This design was run with a modified .lib file in place of the original IHP SG13G2 PDK's. Gate delays, capacitances and power were changed (see the excerpt below), so these are not the results of the original IHP SG13G2. The PDK's .lef, .gds and wire RC files are unchanged.

[src/rtl/id_ex_hazard_reg.sv]
// ID/EX pipeline register with load-use hazard detection; optional perf counters via HAZARD_PERF_CNT_EN.
// Latency: 1 cycle ID->EX; stall_if_id is combinational from current entry and ID inputs.
// Backpressure: mem_busy freezes the entry and holds IF/ID; load-use inserts one bubble; ex_flush bubbles.
module id_ex_hazard_reg #(
    parameter int XLEN    = 32,
    parameter int REG_W   = 5,
    parameter int ALUOP_W = 4
) (
    input  logic               clk,
    input  logic               rst_n,
    input  logic               id_valid,
    input  logic [XLEN-1:0]    id_pc,
    input  logic [REG_W-1:0]   id_rs1,
    input  logic [REG_W-1:0]   id_rs2,
    input  logic [REG_W-1:0]   id_rd,
    input  logic               id_use_rs1,
    input  logic               id_use_rs2,
    input  logic [XLEN-1:0]    id_rs1_data,
    input  logic [XLEN-1:0]    id_rs2_data,
    input  logic [XLEN-1:0]    id_imm,
    input  logic               id_reg_write,
    input  logic               id_mem_read,
    input  logic               id_mem_write,
    input  logic               id_mem_to_reg,
    input  logic               id_alu_src,
    input  logic [ALUOP_W-1:0] id_alu_op,
    input  logic               ex_flush,
    input  logic               mem_busy,
    output logic               ex_valid,
    output logic [XLEN-1:0]    ex_pc,
    output logic [XLEN-1:0]    ex_rs1_data,
    output logic [XLEN-1:0]    ex_rs2_data,
    output logic [XLEN-1:0]    ex_imm,
    output logic [REG_W-1:0]   ex_rs1,
    output logic [REG_W-1:0]   ex_rs2,
    output logic [REG_W-1:0]   ex_rd,
    output logic               ex_reg_write,
    output logic               ex_mem_read,
    output logic               ex_mem_write,
    output logic               ex_mem_to_reg,
    output logic               ex_alu_src,
    output logic [ALUOP_W-1:0] ex_alu_op,
    output logic               stall_if_id
`ifdef HAZARD_PERF_CNT_EN
    ,
    output logic [31:0]        perf_lu_stalls,
    output logic [31:0]        perf_flushes
`endif
);

    typedef struct packed {
        logic               valid;
        logic [XLEN-1:0]    pc;
        logic [XLEN-1:0]    rs1_data;
        logic [XLEN-1:0]    rs2_data;
        logic [XLEN-1:0]    imm;
        logic [REG_W-1:0]   rs1;
        logic [REG_W-1:0]   rs2;
        logic [REG_W-1:0]   rd;
        logic               reg_write;
        logic               mem_read;
        logic               mem_write;
        logic               mem_to_reg;
        logic               alu_src;
        logic [ALUOP_W-1:0] alu_op;
    } entry_t;

    entry_t entry_q;
    entry_t entry_d;
    entry_t id_entry;
    logic   lu_hz;
    logic   rs1_match;
    logic   rs2_match;

    // Hazard is judged against the registered entry only, so it never depends on EX results.
    assign rs1_match = id_use_rs1 && (id_rs1 == entry_q.rd);
    assign rs2_match = id_use_rs2 && (id_rs2 == entry_q.rd);
    assign lu_hz     = entry_q.valid && entry_q.mem_read && (entry_q.rd != '0)
                       && id_valid && (rs1_match || rs2_match);

    assign stall_if_id = mem_busy || (lu_hz && !ex_flush);

    // An invalid ID slot still loads its data, but its side-effecting bits and rd are squashed.
    always_comb begin
        id_entry            = '0;
        id_entry.valid      = id_valid;
        id_entry.pc         = id_pc;
        id_entry.rs1_data   = id_rs1_data;
        id_entry.rs2_data   = id_rs2_data;
        id_entry.imm        = id_imm;
        id_entry.rs1        = id_rs1;
        id_entry.rs2        = id_rs2;
        id_entry.rd         = id_valid ? id_rd : '0;
        id_entry.reg_write  = id_reg_write  && id_valid;
        id_entry.mem_read   = id_mem_read   && id_valid;
        id_entry.mem_write  = id_mem_write  && id_valid;
        id_entry.mem_to_reg = id_mem_to_reg && id_valid;
        id_entry.alu_src    = id_alu_src    && id_valid;
        id_entry.alu_op     = id_alu_op;
    end

    always_comb begin
        entry_d = entry_q;
        if (ex_flush) begin
            entry_d = '0;
        end else if (mem_busy) begin
            entry_d = entry_q;
        end else if (lu_hz) begin
            entry_d = '0;
        end else begin
            entry_d = id_entry;
        end
    end

    always_ff @(posedge clk or negedge rst_n) begin
        if (!rst_n) begin
            entry_q <= '0;
        end else begin
            entry_q <= entry_d;
        end
    end

    assign ex_valid      = entry_q.valid;
    assign ex_pc         = entry_q.pc;
    assign ex_rs1_data   = entry_q.rs1_data;
    assign ex_rs2_data   = entry_q.rs2_data;
    assign ex_imm        = entry_q.imm;
    assign ex_rs1        = entry_q.rs1;
    assign ex_rs2        = entry_q.rs2;
    assign ex_rd         = entry_q.rd;
    assign ex_reg_write  = entry_q.reg_write;
    assign ex_mem_read   = entry_q.mem_read;
    assign ex_mem_write  = entry_q.mem_write;
    assign ex_mem_to_reg = entry_q.mem_to_reg;
    assign ex_alu_src    = entry_q.alu_src;
    assign ex_alu_op     = entry_q.alu_op;

`ifdef HAZARD_PERF_CNT_EN
    logic [31:0] perf_lu_q;
    logic [31:0] perf_fl_q;
    logic        lu_case;

    assign lu_case = !ex_flush && !mem_busy && lu_hz;

    // Both counters saturate rather than wrap.
    always_ff @(posedge clk or negedge rst_n) begin
        if (!rst_n) begin
            perf_lu_q <= '0;
            perf_fl_q <= '0;
        end else begin
            if (lu_case && (perf_lu_q != 32'hFFFF_FFFF)) begin
                perf_lu_q <= perf_lu_q + 32'd1;
            end
            if (ex_flush && (perf_fl_q != 32'hFFFF_FFFF)) begin
                perf_fl_q <= perf_fl_q + 32'd1;
            end
        end
    end

    assign perf_lu_stalls = perf_lu_q;
    assign perf_flushes   = perf_fl_q;
`endif

endmodule

[config.mk]
export PLATFORM = ihp-sg13g2
export DESIGN_NAME = id_ex_hazard_reg
export DESIGN_NICKNAME = d
export VERILOG_FILES = /design/src/rtl/id_ex_hazard_reg.sv
export SDC_FILE = /design/constraint.sdc
export NUM_CORES = 1
export LEC_CHECK = 0
export ABC_AREA = 0
export BUFFER_PORTS_ARGS = -buffer_cell sg13g2_buf_2
export CORE_MARGIN = 24
export CORE_UTILIZATION = 50
export CTS_CLUSTER_SIZE = 4
export DETAILED_ROUTE_END_ITERATION = 12
export LIB_FILES = /design/modified/sg13g2_stdcell_typ_1p20V_25C.lib
export MAX_ROUTING_LAYER = Metal4
export PLACE_DENSITY = 0.75
export SLEW_MARGIN = 30
export SYNTH_ARGS = -nofsm -noshare
export SYNTH_HDL_FRONTEND = slang
export SYNTH_SLANG_ARGS = --single-unit
export TNS_END_PERCENT = 1
[constraint.sdc]
create_clock -name clk -period 2.75 [get_ports clk]
set_input_delay 0.55 -clock clk [delete_from_list [all_inputs] [get_ports clk]]
set_output_delay 0.55 -clock clk [all_outputs]
set_load 0.02 [all_outputs]
[ihp-sg13g2_excerpts/config.mk]
# From ihp-sg13g2/config.mk (excerpt)
# The design's config.mk overrides what is set with ?=.
export DONT_USE_CELLS += \
sg13g2_lgcp_1 \
sg13g2_sighold \
sg13g2_slgcp_1 \
sg13g2_dfrbp_2
export CORE_MARGIN ?= 17.5
export PLACE_DENSITY ?= 0.65
export MIN_ROUTING_LAYER    ?= Metal2
export MAX_ROUTING_LAYER    ?= Metal5
[ihp-sg13g2_excerpts/tech.lef]
# From ihp-sg13g2/lef/sg13g2_tech.lef (excerpt)
LAYER Metal1
  TYPE ROUTING ;
  DIRECTION HORIZONTAL ;
  PITCH 0.42 ;
  WIDTH 0.16 ;
END Metal1
LAYER Metal2
  TYPE ROUTING ;
  DIRECTION VERTICAL ;
  PITCH 0.48 ;
  WIDTH 0.20 ;
END Metal2
LAYER Metal3
  TYPE ROUTING ;
  DIRECTION HORIZONTAL ;
  PITCH 0.42 ;
  WIDTH 0.20 ;
END Metal3
LAYER Metal4
  TYPE ROUTING ;
  DIRECTION VERTICAL ;
  PITCH 0.48 ;
  WIDTH 0.20 ;
END Metal4
LAYER Metal5
  TYPE ROUTING ;
  DIRECTION HORIZONTAL ;
  PITCH 0.42 ;
  WIDTH 0.20 ;
END Metal5
# From ihp-sg13g2/lef/sg13g2_stdcell.lef (excerpt)
SITE CoreSite
  CLASS CORE ;
  SIZE 0.48 BY 3.78 ;
END CoreSite
[ihp-sg13g2_excerpts/setRC.tcl]
# From ihp-sg13g2/setRC.tcl (excerpt)
# kohm/um and pF/um, for estimates until the routed wires are extracted.
set_layer_rc -layer Metal2 -resistance 2.53519E-03 -capacitance 1.69121E-04
set_layer_rc -layer Metal3 -resistance 1.54329E-03 -capacitance 1.82832E-04
set_layer_rc -layer Metal4 -resistance 6.31424E-04 -capacitance 1.66454E-04
set_layer_rc -layer Metal5 -resistance 6.84051E-04 -capacitance 8.57431E-05
set_wire_rc -signal -resistance 2.07259E-03 -capacitance 1.73072E-04
set_wire_rc -clock -resistance 2.48603E-03 -capacitance 1.44812E-04
[ihp-sg13g2_excerpts/modified/cells.lib]
/* modified .lib: these are not the original PDK's values */
/* Excerpt of the modified library that the flow read. Cells: for some kinds of gate, the type with
   the most instances after synthesis (run 1). Some cells of the worst setup path after layout (run
   1) are included. Some of that path's arcs have their delay table, with only the index points near
   the path's slews and loads. Of an arc's conditions, only those that set its delay on the path are
   kept. Further tables are examples, with their first few index points only. Everything else is
   left out. */
/* /design/modified/sg13g2_stdcell_typ_1p20V_25C.lib (modified) */
library (sg13g2_stdcell_typ_1p20V_25C) {
  delay_model : table_lookup;
  capacitive_load_unit (1,pf);
  leakage_power_unit : "1pW";
  time_unit : "1ns";
  voltage_unit : "1V";
  input_threshold_pct_fall : 50;
  input_threshold_pct_rise : 50;
  nom_voltage : 1.2;
  output_threshold_pct_fall : 50;
  output_threshold_pct_rise : 50;
  slew_lower_threshold_pct_fall : 20;
  slew_lower_threshold_pct_rise : 20;
  slew_upper_threshold_pct_fall : 80;
  slew_upper_threshold_pct_rise : 80;
  power_lut_template (POWER_7x7ds1) {
    variable_1 : input_transition_time;
    variable_2 : total_output_net_capacitance;
  }
  lu_table_template (TIMING_DELAY_7x7ds1) {
    variable_1 : input_net_transition;
    variable_2 : total_output_net_capacitance;
  }
  power_lut_template (passive_POWER_7x1ds1) {
    variable_1 : input_transition_time;
  }
  cell (sg13g2_a22oi_1) {
    area : 10.8486;
    cell_leakage_power : 162.472;
    pin (Y) {
      direction : "output";
      function : "!((A1*A2)+(B1*B2))";
      timing () {
        related_pin : "B1";
        timing_sense : negative_unate;
        timing_type : combinational;
        when : "(A1 * !A2)";
        cell_fall (TIMING_DELAY_7x7ds1) {
          index_1 ("0.0966, 0.174, 0.3294");
          index_2 ("0.001, 0.0234");
          values ( \
            "0.087199, 0.227499", \
            "0.108204, 0.269817", \
            "0.136617, 0.339161" \
          );
        }
      }
      internal_power () {
        related_pin : "B2";
        rise_power (POWER_7x7ds1) {
          index_1 ("0.0186, 0.0966, 0.174");
          index_2 ("0.001, 0.0234");
          values ( \
            "0.00216907, 0.00237389", \
            "0.0019471, 0.00218435", \
            "0.00199103, 0.00216808" \
          );
        }
      }
    }
    pin (A1) {
      direction : "input";
      capacitance : 0.00263807;
      rise_capacitance : 0.00261848;
      fall_capacitance : 0.00265765;
    }
    pin (A2) {
      direction : "input";
      capacitance : 0.00263134;
      rise_capacitance : 0.002675;
      fall_capacitance : 0.00258768;
    }
    pin (B1) {
      direction : "input";
      capacitance : 0.00258219;
      rise_capacitance : 0.00269879;
      fall_capacitance : 0.0024656;
    }
    pin (B2) {
      direction : "input";
      capacitance : 0.00256308;
      rise_capacitance : 0.00261697;
      fall_capacitance : 0.0025092;
    }
  }
  cell (sg13g2_and3_1) {
    area : 12.7008;
    cell_leakage_power : 158.395;
    pin (X) {
      direction : "output";
      function : "(A*B*C)";
      timing () {
        related_pin : "A";
        timing_sense : positive_unate;
        timing_type : combinational;
        cell_rise (TIMING_DELAY_7x7ds1) {
          index_1 ("0.0186, 0.0966, 0.174");
          index_2 ("0.001, 0.0234, 0.039");
          values ( \
            "0.104284, 0.191989, 0.242986", \
            "0.141172, 0.229469, 0.2808", \
            "0.168025, 0.258102, 0.309459" \
          );
        }
      }
    }
    pin (A) {
      direction : "input";
      capacitance : 0.00238358;
      rise_capacitance : 0.00237688;
      fall_capacitance : 0.00239026;
    }
    pin (B) {
      direction : "input";
      capacitance : 0.00236355;
      rise_capacitance : 0.00240314;
      fall_capacitance : 0.00232395;
    }
    pin (C) {
      direction : "input";
      capacitance : 0.00237113;
      rise_capacitance : 0.00242201;
      fall_capacitance : 0.00232025;
    }
  }
  cell (sg13g2_buf_2) {
    area : 9.072;
    pin (X) {
      direction : "output";
      function : "A";
      timing () {
        related_pin : "A";
        timing_sense : positive_unate;
        timing_type : combinational;
        cell_rise (TIMING_DELAY_7x7ds1) {
          index_1 ("0.174, 0.3294");
          index_2 ("0.001, 0.0468");
          values ( \
            "0.191905, 0.310399", \
            "0.249051, 0.374439" \
          );
        }
      }
    }
    pin (A) {
      direction : "input";
      capacitance : 0.00209541;
      rise_capacitance : 0.0021304;
      fall_capacitance : 0.00206042;
    }
  }
  cell (sg13g2_buf_8) {
    area : 23.5872;
    cell_leakage_power : 644.202;
    pin (X) {
      direction : "output";
      function : "A";
    }
    pin (A) {
      direction : "input";
      capacitance : 0.00685262;
      rise_capacitance : 0.00696708;
      fall_capacitance : 0.00673818;
    }
  }
  cell (sg13g2_dfrbpq_1) {
    area : 48.9888;
    cell_leakage_power : 520.726;
    pin (Q) {
      direction : "output";
      function : "IQ";
    }
    pin (CLK) {
      direction : "input";
      capacitance : 0.00238192;
      rise_capacitance : 0.00255364;
      fall_capacitance : 0.00218159;
      internal_power () {
        rise_power (passive_POWER_7x1ds1) {
          index_1 ("0.0186, 0.0966");
          values ( \
            "0.0123724, 0.0119398" \
          );
        }
      }
    }
    pin (D) {
      direction : "input";
      capacitance : 0.00122087;
      rise_capacitance : 0.0012122;
      fall_capacitance : 0.00122956;
    }
    pin (RESET_B) {
      direction : "input";
      capacitance : 0.00437453;
      rise_capacitance : 0.00438307;
      fall_capacitance : 0.00436741;
    }
    ff (IQ,IQN) {
      clear : "RESET_B'";
      clocked_on : "CLK";
      next_state : "D";
    }
  }
  cell (sg13g2_dfrbpq_2) {
    area : 50.8032;
    pin (Q) {
      direction : "output";
      function : "IQ";
      timing () {
        related_pin : "CLK";
        timing_sense : non_unate;
        timing_type : rising_edge;
        cell_fall (TIMING_DELAY_7x7ds1) {
          index_1 ("0.0186, 0.0966, 0.174");
          index_2 ("0.001, 0.0468");
          values ( \
            "0.208495, 0.286461", \
            "0.255466, 0.333343", \
            "0.28711, 0.36498" \
          );
        }
      }
    }
    pin (CLK) {
      direction : "input";
      capacitance : 0.00238999;
      rise_capacitance : 0.002562;
      fall_capacitance : 0.00218931;
    }
    pin (D) {
      direction : "input";
      capacitance : 0.00122402;
      rise_capacitance : 0.00121546;
      fall_capacitance : 0.00123259;
    }
    pin (RESET_B) {
      direction : "input";
      capacitance : 0.00441242;
      rise_capacitance : 0.00442133;
      fall_capacitance : 0.004405;
    }
    ff (IQ,IQN) {
      clear : "RESET_B'";
      clocked_on : "CLK";
      next_state : "D";
    }
  }
  cell (sg13g2_inv_1) {
    area : 5.4432;
    cell_leakage_power : 50.4026;
    pin (Y) {
      direction : "output";
      function : "!(A)";
      timing () {
        related_pin : "A";
        timing_sense : negative_unate;
        timing_type : combinational;
        cell_rise (TIMING_DELAY_7x7ds1) {
          index_1 ("0.0186, 0.0966, 0.174");
          index_2 ("0.001, 0.0234, 0.039");
          values ( \
            "0.027968, 0.11546, 0.174266", \
            "0.0541734, 0.173235, 0.234385", \
            "0.0672646, 0.219001, 0.287282" \
          );
        }
      }
    }
    pin (A) {
      direction : "input";
      capacitance : 0.00237998;
      rise_capacitance : 0.00242294;
      fall_capacitance : 0.00233704;
    }
  }
  cell (sg13g2_nand3b_1) {
    area : 12.7008;
    cell_leakage_power : 100.893;
    pin (Y) {
      direction : "output";
      function : "!(!A_N*B*C)";
      timing () {
        related_pin : "A_N";
        timing_sense : positive_unate;
        timing_type : combinational;
        cell_rise (TIMING_DELAY_7x7ds1) {
          index_1 ("0.0186, 0.0966");
          index_2 ("0.001, 0.0234");
          values ( \
            "0.062595, 0.13623", \
            "0.100716, 0.175072" \
          );
        }
      }
      internal_power () {
        related_pin : "C";
        rise_power (POWER_7x7ds1) {
          index_1 ("0.0186, 0.0966");
          index_2 ("0.001, 0.0234, 0.039");
          values ( \
            "0.00172893, 0.00174096, 0.00171577", \
            "0.0015844, 0.00166755, 0.00165547" \
          );
        }
      }
    }
    pin (A_N) {
      direction : "input";
      capacitance : 0.00204476;
      rise_capacitance : 0.00207232;
      fall_capacitance : 0.00201718;
    }
    pin (B) {
      direction : "input";
      capacitance : 0.00273524;
      rise_capacitance : 0.00283249;
      fall_capacitance : 0.00263799;
    }
    pin (C) {
      direction : "input";
      capacitance : 0.00275065;
      rise_capacitance : 0.00286226;
      fall_capacitance : 0.00263905;
    }
  }
  cell (sg13g2_nor3_1) {
    area : 9.072;
    cell_leakage_power : 73.2148;
    pin (Y) {
      direction : "output";
      function : "!(A+B+C)";
    }
    pin (A) {
      direction : "input";
      capacitance : 0.00240878;
      rise_capacitance : 0.0023761;
      fall_capacitance : 0.00244146;
    }
    pin (B) {
      direction : "input";
      capacitance : 0.00241781;
      rise_capacitance : 0.00241012;
      fall_capacitance : 0.0024255;
    }
    pin (C) {
      direction : "input";
      capacitance : 0.00231901;
      rise_capacitance : 0.00238094;
      fall_capacitance : 0.00225707;
    }
  }
  cell (sg13g2_nor4_2) {
    area : 21.7728;
    pin (Y) {
      direction : "output";
      function : "!(A+B+C+D)";
      timing () {
        related_pin : "A";
        timing_sense : negative_unate;
        timing_type : combinational;
        cell_rise (TIMING_DELAY_7x7ds1) {
          index_1 ("0.0186, 0.0966");
          index_2 ("0.001, 0.0468, 0.078");
          values ( \
            "0.123436, 0.428587, 0.633248", \
            "0.151693, 0.457453, 0.66285" \
          );
        }
      }
    }
    pin (A) {
      direction : "input";
      capacitance : 0.0046071;
      rise_capacitance : 0.00455388;
      fall_capacitance : 0.00466032;
    }
    pin (B) {
      direction : "input";
      capacitance : 0.00457373;
      rise_capacitance : 0.00455985;
      fall_capacitance : 0.0045876;
    }
    pin (C) {
      direction : "input";
      capacitance : 0.00453765;
      rise_capacitance : 0.00456012;
      fall_capacitance : 0.00451518;
    }
    pin (D) {
      direction : "input";
      capacitance : 0.00442718;
      rise_capacitance : 0.00457494;
      fall_capacitance : 0.00427941;
    }
  }
  cell (sg13g2_o21ai_1) {
    area : 9.072;
    cell_leakage_power : 141.837;
    pin (Y) {
      direction : "output";
      function : "!((A1+A2)*B1)";
      timing () {
        related_pin : "A1";
        timing_sense : negative_unate;
        timing_type : combinational;
        cell_rise (TIMING_DELAY_7x7ds1) {
          index_1 ("0.0186, 0.0966, 0.174");
          index_2 ("0.001, 0.0234");
          values ( \
            "0.117641, 0.393584", \
            "0.167813, 0.450616", \
            "0.200436, 0.499426" \
          );
        }
      }
    }
    pin (A1) {
      direction : "input";
      capacitance : 0.00320297;
      rise_capacitance : 0.00329097;
      fall_capacitance : 0.00311497;
    }
    pin (A2) {
      direction : "input";
      capacitance : 0.00317357;
      rise_capacitance : 0.00335116;
      fall_capacitance : 0.00299598;
    }
    pin (B1) {
      direction : "input";
      capacitance : 0.00304915;
      rise_capacitance : 0.00313464;
      fall_capacitance : 0.00296366;
    }
  }
  cell (sg13g2_or4_1) {
    area : 14.5152;
    cell_leakage_power : 112.939;
    pin (X) {
      direction : "output";
      function : "(A+B+C+D)";
      timing () {
        related_pin : "A";
        timing_sense : positive_unate;
        timing_type : combinational;
        cell_rise (TIMING_DELAY_7x7ds1) {
          index_1 ("0.0186, 0.0966, 0.174");
          index_2 ("0.001, 0.0234");
          values ( \
            "0.093219, 0.189324", \
            "0.152669, 0.248563", \
            "0.193751, 0.291348" \
          );
        }
      }
    }
    pin (A) {
      direction : "input";
      capacitance : 0.0020444;
      rise_capacitance : 0.00205481;
      fall_capacitance : 0.002034;
    }
    pin (B) {
      direction : "input";
      capacitance : 0.00197275;
      rise_capacitance : 0.00200048;
      fall_capacitance : 0.00194503;
    }
    pin (C) {
      direction : "input";
      capacitance : 0.00194687;
      rise_capacitance : 0.00198714;
      fall_capacitance : 0.0019066;
    }
    pin (D) {
      direction : "input";
      capacitance : 0.00188201;
      rise_capacitance : 0.00196439;
      fall_capacitance : 0.00179963;
    }
  }
  cell (sg13g2_xor2_1) {
    area : 14.5152;
    cell_leakage_power : 168.183;
    pin (X) {
      direction : "output";
      function : "(A^B)";
      timing () {
        related_pin : "A";
        timing_sense : positive_unate;
        timing_type : combinational;
        when : "!B";
        cell_fall (TIMING_DELAY_7x7ds1) {
          index_1 ("0.0966, 0.174");
          index_2 ("0.001, 0.0234");
          values ( \
            "0.169044, 0.259737", \
            "0.197233, 0.290439" \
          );
        }
      }
    }
    pin (A) {
      direction : "input";
      capacitance : 0.00430895;
      rise_capacitance : 0.00436024;
      fall_capacitance : 0.00425766;
    }
    pin (B) {
      direction : "input";
      capacitance : 0.00385171;
      rise_capacitance : 0.00391258;
      fall_capacitance : 0.00379084;
    }
  }
}
# results with the modified .lib
---- Cells and area after synthesis (run 1), for the excerpt's cell types ----
cells by type
  cell type                      number  area of all instances (um^2)
  a22oi_1                        154     1,670.7
  dfrbpq_1                       153     7,495.3
  inv_1                          143     778.4
  nand3b_1                       142     1,803.5
  nor3_1                         142     1,288.2
  buf_8                          61      1,438.8
  buf_2                          33      299.4
  and3_1                         11      139.7
  xor2_1                         8       116.1
  nor4_2                         2       43.5
  o21ai_1                        2       18.1
  or4_1                          1       14.5
  types not in the excerpt (12)  402     5,258.1
  total                          1,254   20,364.4

---- Slew, load and delay along the final worst setup path (run 1) ----
With extracted wires. A load is pins plus wire; the timer also models wire resistance, so a delay can differ from the table's value at that load.
launch
  kind .................................... register to output
  clock arrival at the launching flip-flop .. 0.5959 ns
arcs
  cell type  arc       transitions   input wire delay (ns)  input slew (ns)  load (pF)  arc delay (ns)  arrival at the output (ns)
  dfrbpq_2   CLK to Q  rise to fall  0.0000                 0.0391           0.0434     0.2925          0.8883
  xor2_1     A to X    fall to fall  0.0012                 0.0992           0.0050     0.1864          1.0759
  nor4_2     A to Y    fall to rise  0.0000                 0.0860           0.0137     0.2323          1.3082
  a22oi_1    B1 to Y   rise to fall  0.0002                 0.1931           0.0039     0.1334          1.4419
  o21ai_1    A1 to Y   fall to rise  0.0000                 0.0966           0.0141     0.3335          1.7754
  buf_2      A to X    rise to rise  0.0004                 0.3004           0.0249     0.3028          2.0786
end of the path
  arrival time ............................ 2.0790 ns
  required time ........................... 2.2000 ns
  setup slack ............................. 0.1210 ns

# results with the modified .lib
==> impl_metrics.env, run 1 <==
export IMPL_run_status="finished, violations left"
export IMPL_violations="fanout limit"
export IMPL_cts_root_buf="buf_8"
export IMPL_drtIter0Drc=1109
export IMPL_drc_errors=0
export IMPL_design_area_um2=24310
export IMPL_final_fill_count=2118
export IMPL_numCtsBuffers=49
export IMPL_tightest_slew_ns=0.4788
export IMPL_vdd_ir_drop_max_v=0.004953
export IMPL_r2r_start="ex_rd[2]"
export IMPL_rr_worst_depth=9
export IMPL_synth_nets=1413
export IMPL_multi_input_area_um2=9215
export IMPL_ant_nets=0
export IMPL_synth_cell_types=24
export IMPL_grt_util_metal2_pct=28.11
export IMPL_place_area_um2=22720
export IMPL_r2r_end="ex_pc[6]"
export IMPL_drive_gt1_share_pct=25.55
export IMPL_drv_fanout=1
export IMPL_final_cells=1781
export IMPL_rsz0062_at_grt="true"
export IMPL_yosysSeqAreaShare_pct=36.81
export IMPL_wl_mm=55.79
export IMPL_antenna_cells=0
export IMPL_place_gp_congestion=0.7282
export IMPL_core_um2=39630
export IMPL_vias=11730
export IMPL_fin_util_pct=61.36
export IMPL_fmax_ghz=0.3804
export IMPL_yosys_register_bits=153
export IMPL_avgSynthCellArea_um2=16.24
export IMPL_synthesis_area_um2=20370
export IMPL_cp_arrival_ns=2.08
export IMPL_finalSetupViolations=0
export IMPL_overflow=0
export IMPL_synth_most_common_cell="a22oi_1"
export IMPL_crit_type="flop to output port"
export IMPL_synth_top_cell_area_share_pct=36.81
export IMPL_antenna_found_initial=0
export IMPL_cp_max_fo=5
export IMPL_start_util_pct=51.41
export IMPL_port_buffers=312
export IMPL_setup_slack_ns=0.1210
export IMPL_hold_path_end="ex_imm[1]"
export IMPL_drv_slew=0
export IMPL_areaGrowthSynthToFinish_pct=19.36
export IMPL_netlist_top_cells_count="154 x a22oi_1, 153 x a221oi_1, 153 x dfrbpq_1, 143 x inv_1"
export IMPL_timing_max_slew_rel_slack_pct=80.90
export IMPL_track_usage_pct=15.92
export IMPL_whs_ns=0.2703
export IMPL_grt_busiest_layer="Metal2"
export IMPL_ff2ff_setup_slack_ns=0.29
export IMPL_synth_ff_type="dfrbpq_1"
export IMPL_routed_wl_metal4_mm=2.946
export IMPL_dpl_cell_count=1719
export IMPL_drtPass1Iterations=7
export IMPL_worstPathRequired_ns=2.20
export IMPL_clk_insertion_delay_late_ns=0.60
export IMPL_seq_area_um2=7504
export IMPL_cts_tree="done"
export IMPL_dp_hpwl_mm=45.00
export IMPL_yosysWarnings=1
export IMPL_wl_per_cell_um=31.33
export IMPL_cts_sinks=153
export IMPL_use_metal4_pct=0.4457
export IMPL_metal2_length_mm=27.57
export IMPL_grt_pass1_wl_mm=84.02
export IMPL_rows=52
export IMPL_fin_skew_ns=0.01241
export IMPL_first_global_vias=11750
export IMPL_worstHoldStart="id_imm[1]"
export IMPL_final_nets=1935
export IMPL_hold_violations=0
export IMPL_p_leak_nw=1225
export IMPL_yosysTopAreaCell="dfrbpq_1"
export IMPL_clk_pin_slew_ns=0.04
export IMPL_period_share_pct=95.60
export IMPL_die_x_um=249.8
export IMPL_vias_per_cell=6.583
export IMPL_holdPathStages=4
export IMPL_use_metal3_pct=18.52
export IMPL_ctsHtreeMaxLevel=5
export IMPL_pin_count=313
export IMPL_netlist_instances=1254
export IMPL_drv_cap=0
export IMPL_grt_start_max_net_pins=17
export IMPL_start_kind="flop"
export IMPL_yosys_top_cells_area="dfrbpq_1 37%, a221oi_1 11%, nand3b_1 8.9%, a22oi_1 8.2%, buf_8 7.1%"
export IMPL_die_area_um2=62420
export IMPL_end_kind="output port"
export IMPL_nWellTaps=0
export IMPL_hold_path_class="input port to flop"
export IMPL_clock_path_buffers=3
export IMPL_period_needed_ns=2.629
export IMPL_postCtsHoldBufs=0
export IMPL_preCtsSetupSlack_ns=0.1283
export IMPL_wl_metal3_mm=25.28
export IMPL_die_h_um=249.8
export IMPL_p_per_area_nw_per_um2=278.0
-- metal layers --
metal,part of all wire [%],vias to the layer above
Metal1,-,5787
Metal2,49,5404
Metal3,45,534
Metal4,5.3,0
Metal5,0,-
-- timing repair --
item | in CTS | in global routing
pin swaps | 1 | 4
endpoints found under the setup margin | 1 | 8
setup buffers | 1 | 5
resized for setup | 2 | 4
-- worst max-delay path by stage --
stage                         from              end  slack (ns)  cells past startpoint
after floorplan           id_valid      stall_if_id        0.40                      7
after global placement    mem_busy  ex_rs1_data[28]        0.17                      8
after detailed placement  mem_busy  ex_rs2_data[19]        0.13                      8
after CTS                 ex_rd[4]      stall_if_id       0.006                      5
after global routing      ex_rd[2]      stall_if_id       -0.07                      5
final                     ex_rd[1]      stall_if_id        0.12                      5
-- worst max-delay path, stage by stage (launching register included) --
cell and delay, ns:
dfrbpq_2 0.29, xor2_1 0.19, nor4_2 0.23, a22oi_1 0.13, o21ai_1 0.33, buf_2 0.30
-- cell families (layout without fill, tap and decap cells) --
family,Yosys count,after routing,share of synthesized area (%)
AND/OR/NAND/NOR,468,468,25.31
buffers and inverters,314,841,17.97
AO/OA/AOI/OAI,309,309,19.20
flip-flops,153,153,36.81
XOR/XNOR,10,10,0.7128
-- stage by stage --
stage	setup TNS, ns	total power, mW
2_1_floorplan	0	4.296
3_3_place_gp	0	4.641
3_5_place_dp	0	4.664
4_1_cts	0	6.761
5_1_grt	-0.07165	6.989
6_report	0	6.760
-- report_power, final --
part           total (mW)  switching (mW)  internal [mW]
Clock                2.13           0.698           1.43
Sequential           3.71          0.0849           3.63
Combinational       0.923           0.590          0.333
-- final cells by class --
type,count,share of cell area (%)
Timing Repair Buffer,642,21.69
Multi-Input combinational cell,787,37.90
Clock inverter,7,0.1567
Clock buffer,49,6.187
Inverter,143,3.201
Sequential cell,153,30.87
-- placed cells by master (no fill, tap or decap), drive strengths merged --
cell / instances
a221oi: 153
a22oi: 154
and2: 3
and3: 11
buf: 691
dfrbpq: 153
inv: 150
nand2: 1
nand2b: 153
nand3: 10
nand3b: 142
nor2: 2
nor3: 142
nor4: 2
o21ai: 2
or2: 1
or4: 1
xnor2: 2
xor2: 8
No activity file was read; power rests on OpenSTA's default activity.
==> run 2: changes to the inputs <==
Settings changed: ABC_AREA 0 to 1, CORE_ASPECT_RATIO set to 0.5, PLACE_DENSITY 0.75 to 0.83.
# results with the modified .lib
==> run 2 against run 1 <==
- sequential power fell by 4%
- final cell count decreased by 36%
- critical path type unchanged
- sequential share of layout area grew 14 points
- utilization up 9.8 points
- clock skew fell by 0.0037 ns
- synthesized area shrank 39%
- maximum frequency is 10% higher
- highest routed layer unchanged
- the run still ends with fanout limit unresolved
- clock-buffer cell count is the same
- critical endpoint unchanged
==> impl_metrics.env, run 2 <==
export IMPL_cts_resized=0
export IMPL_die_area_um2=43230
export IMPL_synth_nets=880
export IMPL_final_nets=1301
export IMPL_r2r_end="ex_rs1_data[22]"
export IMPL_fmax_ghz=0.4203
export IMPL_drtIter0Drc=494
export IMPL_clock_path_buffers=3
export IMPL_netlist_instances=721
export IMPL_switching_share_pct=15.80
export IMPL_hold_path_end="ex_imm[26]"
export IMPL_p_clk_share_pct=34.7
export IMPL_switchingPower_uw=953.8
export IMPL_worstHoldStart="id_imm[26]"
export IMPL_vdd_ir_drop_max_v=0.005188
export IMPL_holdPathStages=3
export IMPL_yosysSeqAreaShare_pct=60.27
export IMPL_rows=28
export IMPL_drtPass1Iterations=5
export IMPL_cts_tree="done"
export IMPL_yosys_top_cells_area="dfrbpq_1 60%, nand2_1 18%, nand3_1 11%, buf_16 2.6%, buf_4 1.8%"
export IMPL_synth_most_common_cell="nand2_1"
export IMPL_drc_errors=0
export IMPL_period_share_pct=86.53
export IMPL_finalSetupTns_ns=0
export IMPL_cts_sinks=153
export IMPL_ff2ff_setup_slack_ns=0.70
export IMPL_drv_slew=0
export IMPL_cp_arrival_ns=1.83
export IMPL_final_common_cell="buf_2"
export IMPL_timing_max_slew_rel_slack_pct=86.65
export IMPL_start_kind="flop"
export IMPL_clk_pin_slew_ns=0.04
export IMPL_fin_util_pct=71.17
export IMPL_die_h_um=159.5
export IMPL_drv_fanout=1
export IMPL_synthesis_area_um2=12440
export IMPL_nWellTaps=0
export IMPL_seqPwrFrac_pct=58.9
export IMPL_final_cell_mix="320 x buf_2, 309 x nand2_1, 155 x nand3_1, 153 x dfrbpq_1, 104 x buf_1"
export IMPL_die_x_um=271.0
export IMPL_ant_nets=0
export IMPL_grt_pass1_wl_mm=50.93
export IMPL_crit_type="flop to output port"
export IMPL_worstPathRequired_ns=2.20
export IMPL_synth_top_cell_area_share_pct=60.27
export IMPL_place_gp_congestion=0.6643
export IMPL_end_kind="output port"
export IMPL_avgSynthCellArea_um2=17.25
export IMPL_clk_insertion_delay_late_ns=0.59
export IMPL_dp_hpwl_mm=28.60
export IMPL_rr_worst_depth=11
export IMPL_run_status="finished, violations left"
export IMPL_drv_cap=0
export IMPL_antenna_found_initial=0
export IMPL_overflow=0
export IMPL_first_global_vias=6545
export IMPL_start_util_pct=52.76
export IMPL_rsz0062_at_grt="false"
export IMPL_r2r_start="ex_rd[0]"
export IMPL_tightest_slew_ns=0.3347
export IMPL_port_buffers=312
export IMPL_period_needed_ns=2.379
export IMPL_intPower_mw=5.082
export IMPL_synth_cell_types=19
export IMPL_grt_start_max_net_pins=17
export IMPL_vias=6622
export IMPL_numCtsBuffers=49
export IMPL_p_per_area_nw_per_um2=359.8
export IMPL_ctsHtreeMaxLevel=5
export IMPL_violations="fanout limit"
export IMPL_cp_max_fo=7
export IMPL_postCtsHoldBufs=0
export IMPL_hold_path_class="input port to flop"
export IMPL_netlist_top_cells_count="309 x nand2_1, 155 x nand3_1, 153 x dfrbpq_1, 22 x buf_1"
export IMPL_synth_ff_type="dfrbpq_1"
export IMPL_vias_per_cell=5.773
export IMPL_areaGrowthSynthToFinish_pct=34.91
export IMPL_drive_gt1_share_pct=33.74
export IMPL_core_um2=23570
export IMPL_p_leak_nw=585.8
export IMPL_antenna_cells=0
export IMPL_fin_skew_ns=0.008712
export IMPL_wl_per_cell_um=30.43
export IMPL_yosysWarnings=1
export IMPL_finalSetupViolations=0
export IMPL_wl_mm=34.90
export IMPL_p_comb_share_pct=6.4
export IMPL_cts_root_buf="buf_8"
export IMPL_pin_count=313
export IMPL_track_usage_pct=14.30
export IMPL_yosysTopAreaCell="dfrbpq_1"
export IMPL_cts_setup_buffers=0
export IMPL_yosys_register_bits=153
export IMPL_hold_violations=0
[run 2: final cells by class]
| class | count | area [um^2] |
|---|---|---|
| clock buffer | 49 | 1504 |
| clock inverter | 7 | 38.10 |
| fill | 1086 | 6795 |
| inverter | 9 | 50.80 |
| multi-input combinational | 505 | 4032 |
| sequential | 153 | 7495 |
| timing repair buffer | 424 | 3658 |
[run 2: worst max path at each step]
| stage | from | end | slack [ns] | cells after the start |
|---|---|---|---|---|
| 2_1_floorplan | id_rs2[4] | stall_if_id | 0.77 | 9 |
| 3_3_place_gp | id_rs2[4] | ex_rs2_data[23] | 0.46 | 11 |
| 3_5_place_dp | id_rs2[0] | ex_rs2_data[21] | 0.46 | 13 |
| 4_1_cts | ex_rd[0] | stall_if_id | 0.35 | 8 |
| 5_1_grt | ex_rd[1] | stall_if_id | 0.20 | 9 |
| 6_report | ex_rd[0] | stall_if_id | 0.37 | 8 |
[run 2: stage by stage]
step / power (mW) / hold slack (ns) / setup WS, ns / cells / cell area [um^2]
detailed placement: 3.984 / 0.3450 / 0.4562 / 1091 / 15240
CTS: 6.054 / 0.1521 / 0.3533 / 1147 / 16780
finish: 6.037 / 0.1797 / 0.3705 / 1147 / 16780
global placement: 3.972 / 0.3428 / 0.4637 / 1091 / 15240
global route: 6.206 / 0.1417 / 0.2031 / 1147 / 16780
floorplan: 3.753 / 0.4096 / 0.7662 / 721 / 12440
[run 2: power by group through the flow]
stage	Clock, mW	Sequential, mW	Combinational, mW
2_1_floorplan	0	3.66	0.0915
4_1_cts	2.11	3.56	0.390
5_1_grt	2.22	3.56	0.425
3_3_place_gp	0	3.59	0.379
3_5_place_dp	0	3.60	0.388
6_report	2.09	3.56	0.389
[run 2: layer usage]
metal | track usage [%] | vias up | wire length, um | part of all wire, %
Metal5 | - | - | 0 | 0
Metal1 | - | 3284 | - | -
Metal4 | 0.2775 | 0 | 1469 | 4.2
Metal3 | 11.88 | 206 | 11090 | 32
Metal2 | 31.35 | 3132 | 22340 | 64
[run 2: logic make-up (layout without fill, tap and decap cells)]
kind of cell | Yosys count | count (layout) | share of synthesized area [%]
AND/OR/NAND/NOR | 503 | 503 | 32.23
AO/OA/AOI/OAI | 1 | 1 | 0.07295
XOR/XNOR | 1 | 1 | 0.1167
flip-flops | 153 | 153 | 60.27
buffers and inverters | 63 | 489 | 7.310
[run 2: worst max-delay path, cell delays in order (launching register included)]
cell	delay, ns
dfrbpq_1	0.34
nor2_1	0.10
nor3_1	0.14
nand3_1	0.11
nand2_1	0.07
nand2_2	0.11
nor2_1	0.09
nand2b_1	0.10
buf_2	0.19
==> run 3: changes to the inputs <==
Settings changed: PLACE_DENSITY 0.83 to 0.81.
# results with the modified .lib
==> run 3 against run 2 <==
- the run still ends with fanout limit unresolved
- sequential cell count stayed put
- total power about the same
- register-to-register slack worse by 0.15 ns
- worst setup slack worse by 0.040 ns
==> impl_metrics.env, run 3 (synthesized netlist as in run 2, its figures left out) <==
export IMPL_run_status="finished, violations left"
export IMPL_violations="fanout limit"
export IMPL_die_area_um2=43230
export IMPL_cp_top_family="simple AND/OR/NAND/NOR gates"
export IMPL_drv_cap=0
export IMPL_timing_max_slew_rel_slack_pct=85.48
export IMPL_holdPathStages=3
export IMPL_start_kind="flop"
export IMPL_tightest_slew_ns=0.3642
export IMPL_end_kind="output port"
export IMPL_cts_setup_buffers=0
export IMPL_clock_path_buffers=3
export IMPL_cp_buffers_inverters=1
export IMPL_drv_fanout=1
export IMPL_vias=6669
export IMPL_max_stage_delay_ns=0.34
export IMPL_crit_chain="nor2_1, nor3_1, nand3_1, nand2_1, nand2_2, nor2_1, nand2b_1, buf_2"
export IMPL_p_per_area_nw_per_um2=359.2
export IMPL_fmax_ghz=0.4133
export IMPL_vias_per_cell=5.794
export IMPL_routed_wl_metal4_mm=1.932
export IMPL_seqPwrFrac_pct=58.9
export IMPL_wl_per_cell_um=30.33
export IMPL_vdd_ir_drop_max_v=0.004714
export IMPL_hold_path_class="input port to flop"
export IMPL_whs_ns=0.1855
export IMPL_areaGrowthSynthToFinish_pct=35.15
export IMPL_cp_max_fo=8
export IMPL_antenna_cells=0
export IMPL_period_share_pct=87.98
export IMPL_final_common_cell="buf_2"
export IMPL_finalSetupViolations=0
export IMPL_worstPathRequired_ns=2.20
export IMPL_ctsHtreeMaxLevel=5
export IMPL_path_common_cell="nor2_1"
export IMPL_place_gp_congestion=0.6912
export IMPL_cts_tree="done"
export IMPL_nWellTaps=0
export IMPL_core_um2=23570
export IMPL_final_cell_mix="320 x buf_2, 309 x nand2_1, 155 x nand3_1, 153 x dfrbpq_1, 108 x buf_1"
export IMPL_rows=28
export IMPL_start_util_pct=52.76
export IMPL_hold_violations=0
export IMPL_switching_share_pct=15.80
export IMPL_cts_root_buf="buf_8"
export IMPL_dp_hpwl_mm=28.79
export IMPL_drive_gt1_share_pct=33.62
export IMPL_p_leak_nw=577.9
export IMPL_grt_pass1_wl_mm=51.05
export IMPL_wl_metal3_mm=11.63
export IMPL_rsz0062_at_grt="false"
export IMPL_p_comb_share_pct=6.4
export IMPL_ff2ff_setup_slack_ns=0.55
export IMPL_cts_sinks=153
export IMPL_clk_insertion_delay_late_ns=0.59
export IMPL_cp_depth=8
export IMPL_clk_pin_slew_ns=0.05
export IMPL_antenna_found_initial=0
export IMPL_critPathSlowestCell="dfrbpq_1"
export IMPL_rr_worst_depth=10
export IMPL_fin_skew_ns=0.01096
export IMPL_metal2_length_mm=21.35
export IMPL_finalSetupTns_ns=0
export IMPL_track_usage_pct=14.23
export IMPL_postCtsHoldBufs=0
export IMPL_p_clk_share_pct=34.6
export IMPL_port_buffers=312
export IMPL_drtPass1Iterations=4
export IMPL_period_needed_ns=2.419
export IMPL_cts_resized=0
export IMPL_drc_errors=0
export IMPL_final_fill_count=1111
export IMPL_crit_type="flop to output port"
export IMPL_numCtsBuffers=49
export IMPL_final_nets=1305
export IMPL_die_x_um=271.0
export IMPL_cp_arrival_ns=1.87
export IMPL_die_h_um=159.5
export IMPL_pin_count=313
export IMPL_ant_nets=0
export IMPL_drtIter0Drc=499
export IMPL_wl_mm=34.91
export IMPL_drv_slew=0
export IMPL_grt_start_max_net_pins=17
export IMPL_switchingPower_uw=953.9
export IMPL_overflow=0
export IMPL_first_global_vias=6676
export IMPL_intPower_mw=5.082
-- run 3: changes by cell type in the layout (fill, tap and decap cells not counted) --
cell   previous run  this run
buf_1           104       108
-- run 3: cell type report --
type / count / area (um^2) / share of cell area (%)
timing repair buffer: 428 / 3687 / 21.94
inverter: 9 / 50.80 / 0.3023
clock inverter: 7 / 38.10 / 0.2267
sequential: 153 / 7495 / 44.60
multi-input combinational: 505 / 4032 / 23.99
clock buffer: 49 / 1504 / 8.950
-- run 3: final timing paths --
path | from | end
max | ex_rd[2] | stall_if_id
min | id_rs2_data[15] | ex_rs2_data[15]
max reg2reg | ex_rd[4] | ex_imm[10]
min reg2reg | ex_rs1[0] | ex_rs1[0]
max in group asynchronous | rst_n | ex_pc[9]
min in group asynchronous | rst_n | ex_rs1_data[22]
-- run 3: power groups by stage --
stage	registers (mW)	logic (mW)	clock network (mW)
2_1_floorplan	3.66	0.0915	0
3_3_place_gp	3.59	0.380	0
3_5_place_dp	3.60	0.389	0
4_1_cts	3.56	0.392	2.11
5_1_grt	3.56	0.426	2.21
6_report	3.56	0.389	2.09
-- run 3: layer usage --
layer,GRT usage [%],share of wire [%]
Metal2,29.83,61
Metal3,12.50,33
Metal4,0.7929,5.5
Metal5,-,0
-- run 3: worst min-delay path, stage by stage --
cell and delay, ns:
buf_2 0.09, nand3_1 0.05, nand2_1 0.04
-- run 3: per-stage QoR --
stage | util [%] | power, mW | instance area, um^2 | setup slack, ns | cells
floorplan | - | 3.753 | 12440 | 0.7662 | 721
detailed placement | 64.76 | 3.986 | 15260 | 0.2818 | 1095
finish | 71.30 | 6.036 | 16810 | 0.3306 | 1151
global route | 71.30 | 6.202 | 16810 | 0.1147 | 1151
global placement | 64.76 | 3.973 | 15260 | 0.3867 | 1095
CTS | 71.30 | 6.055 | 16810 | 0.3058 | 1151
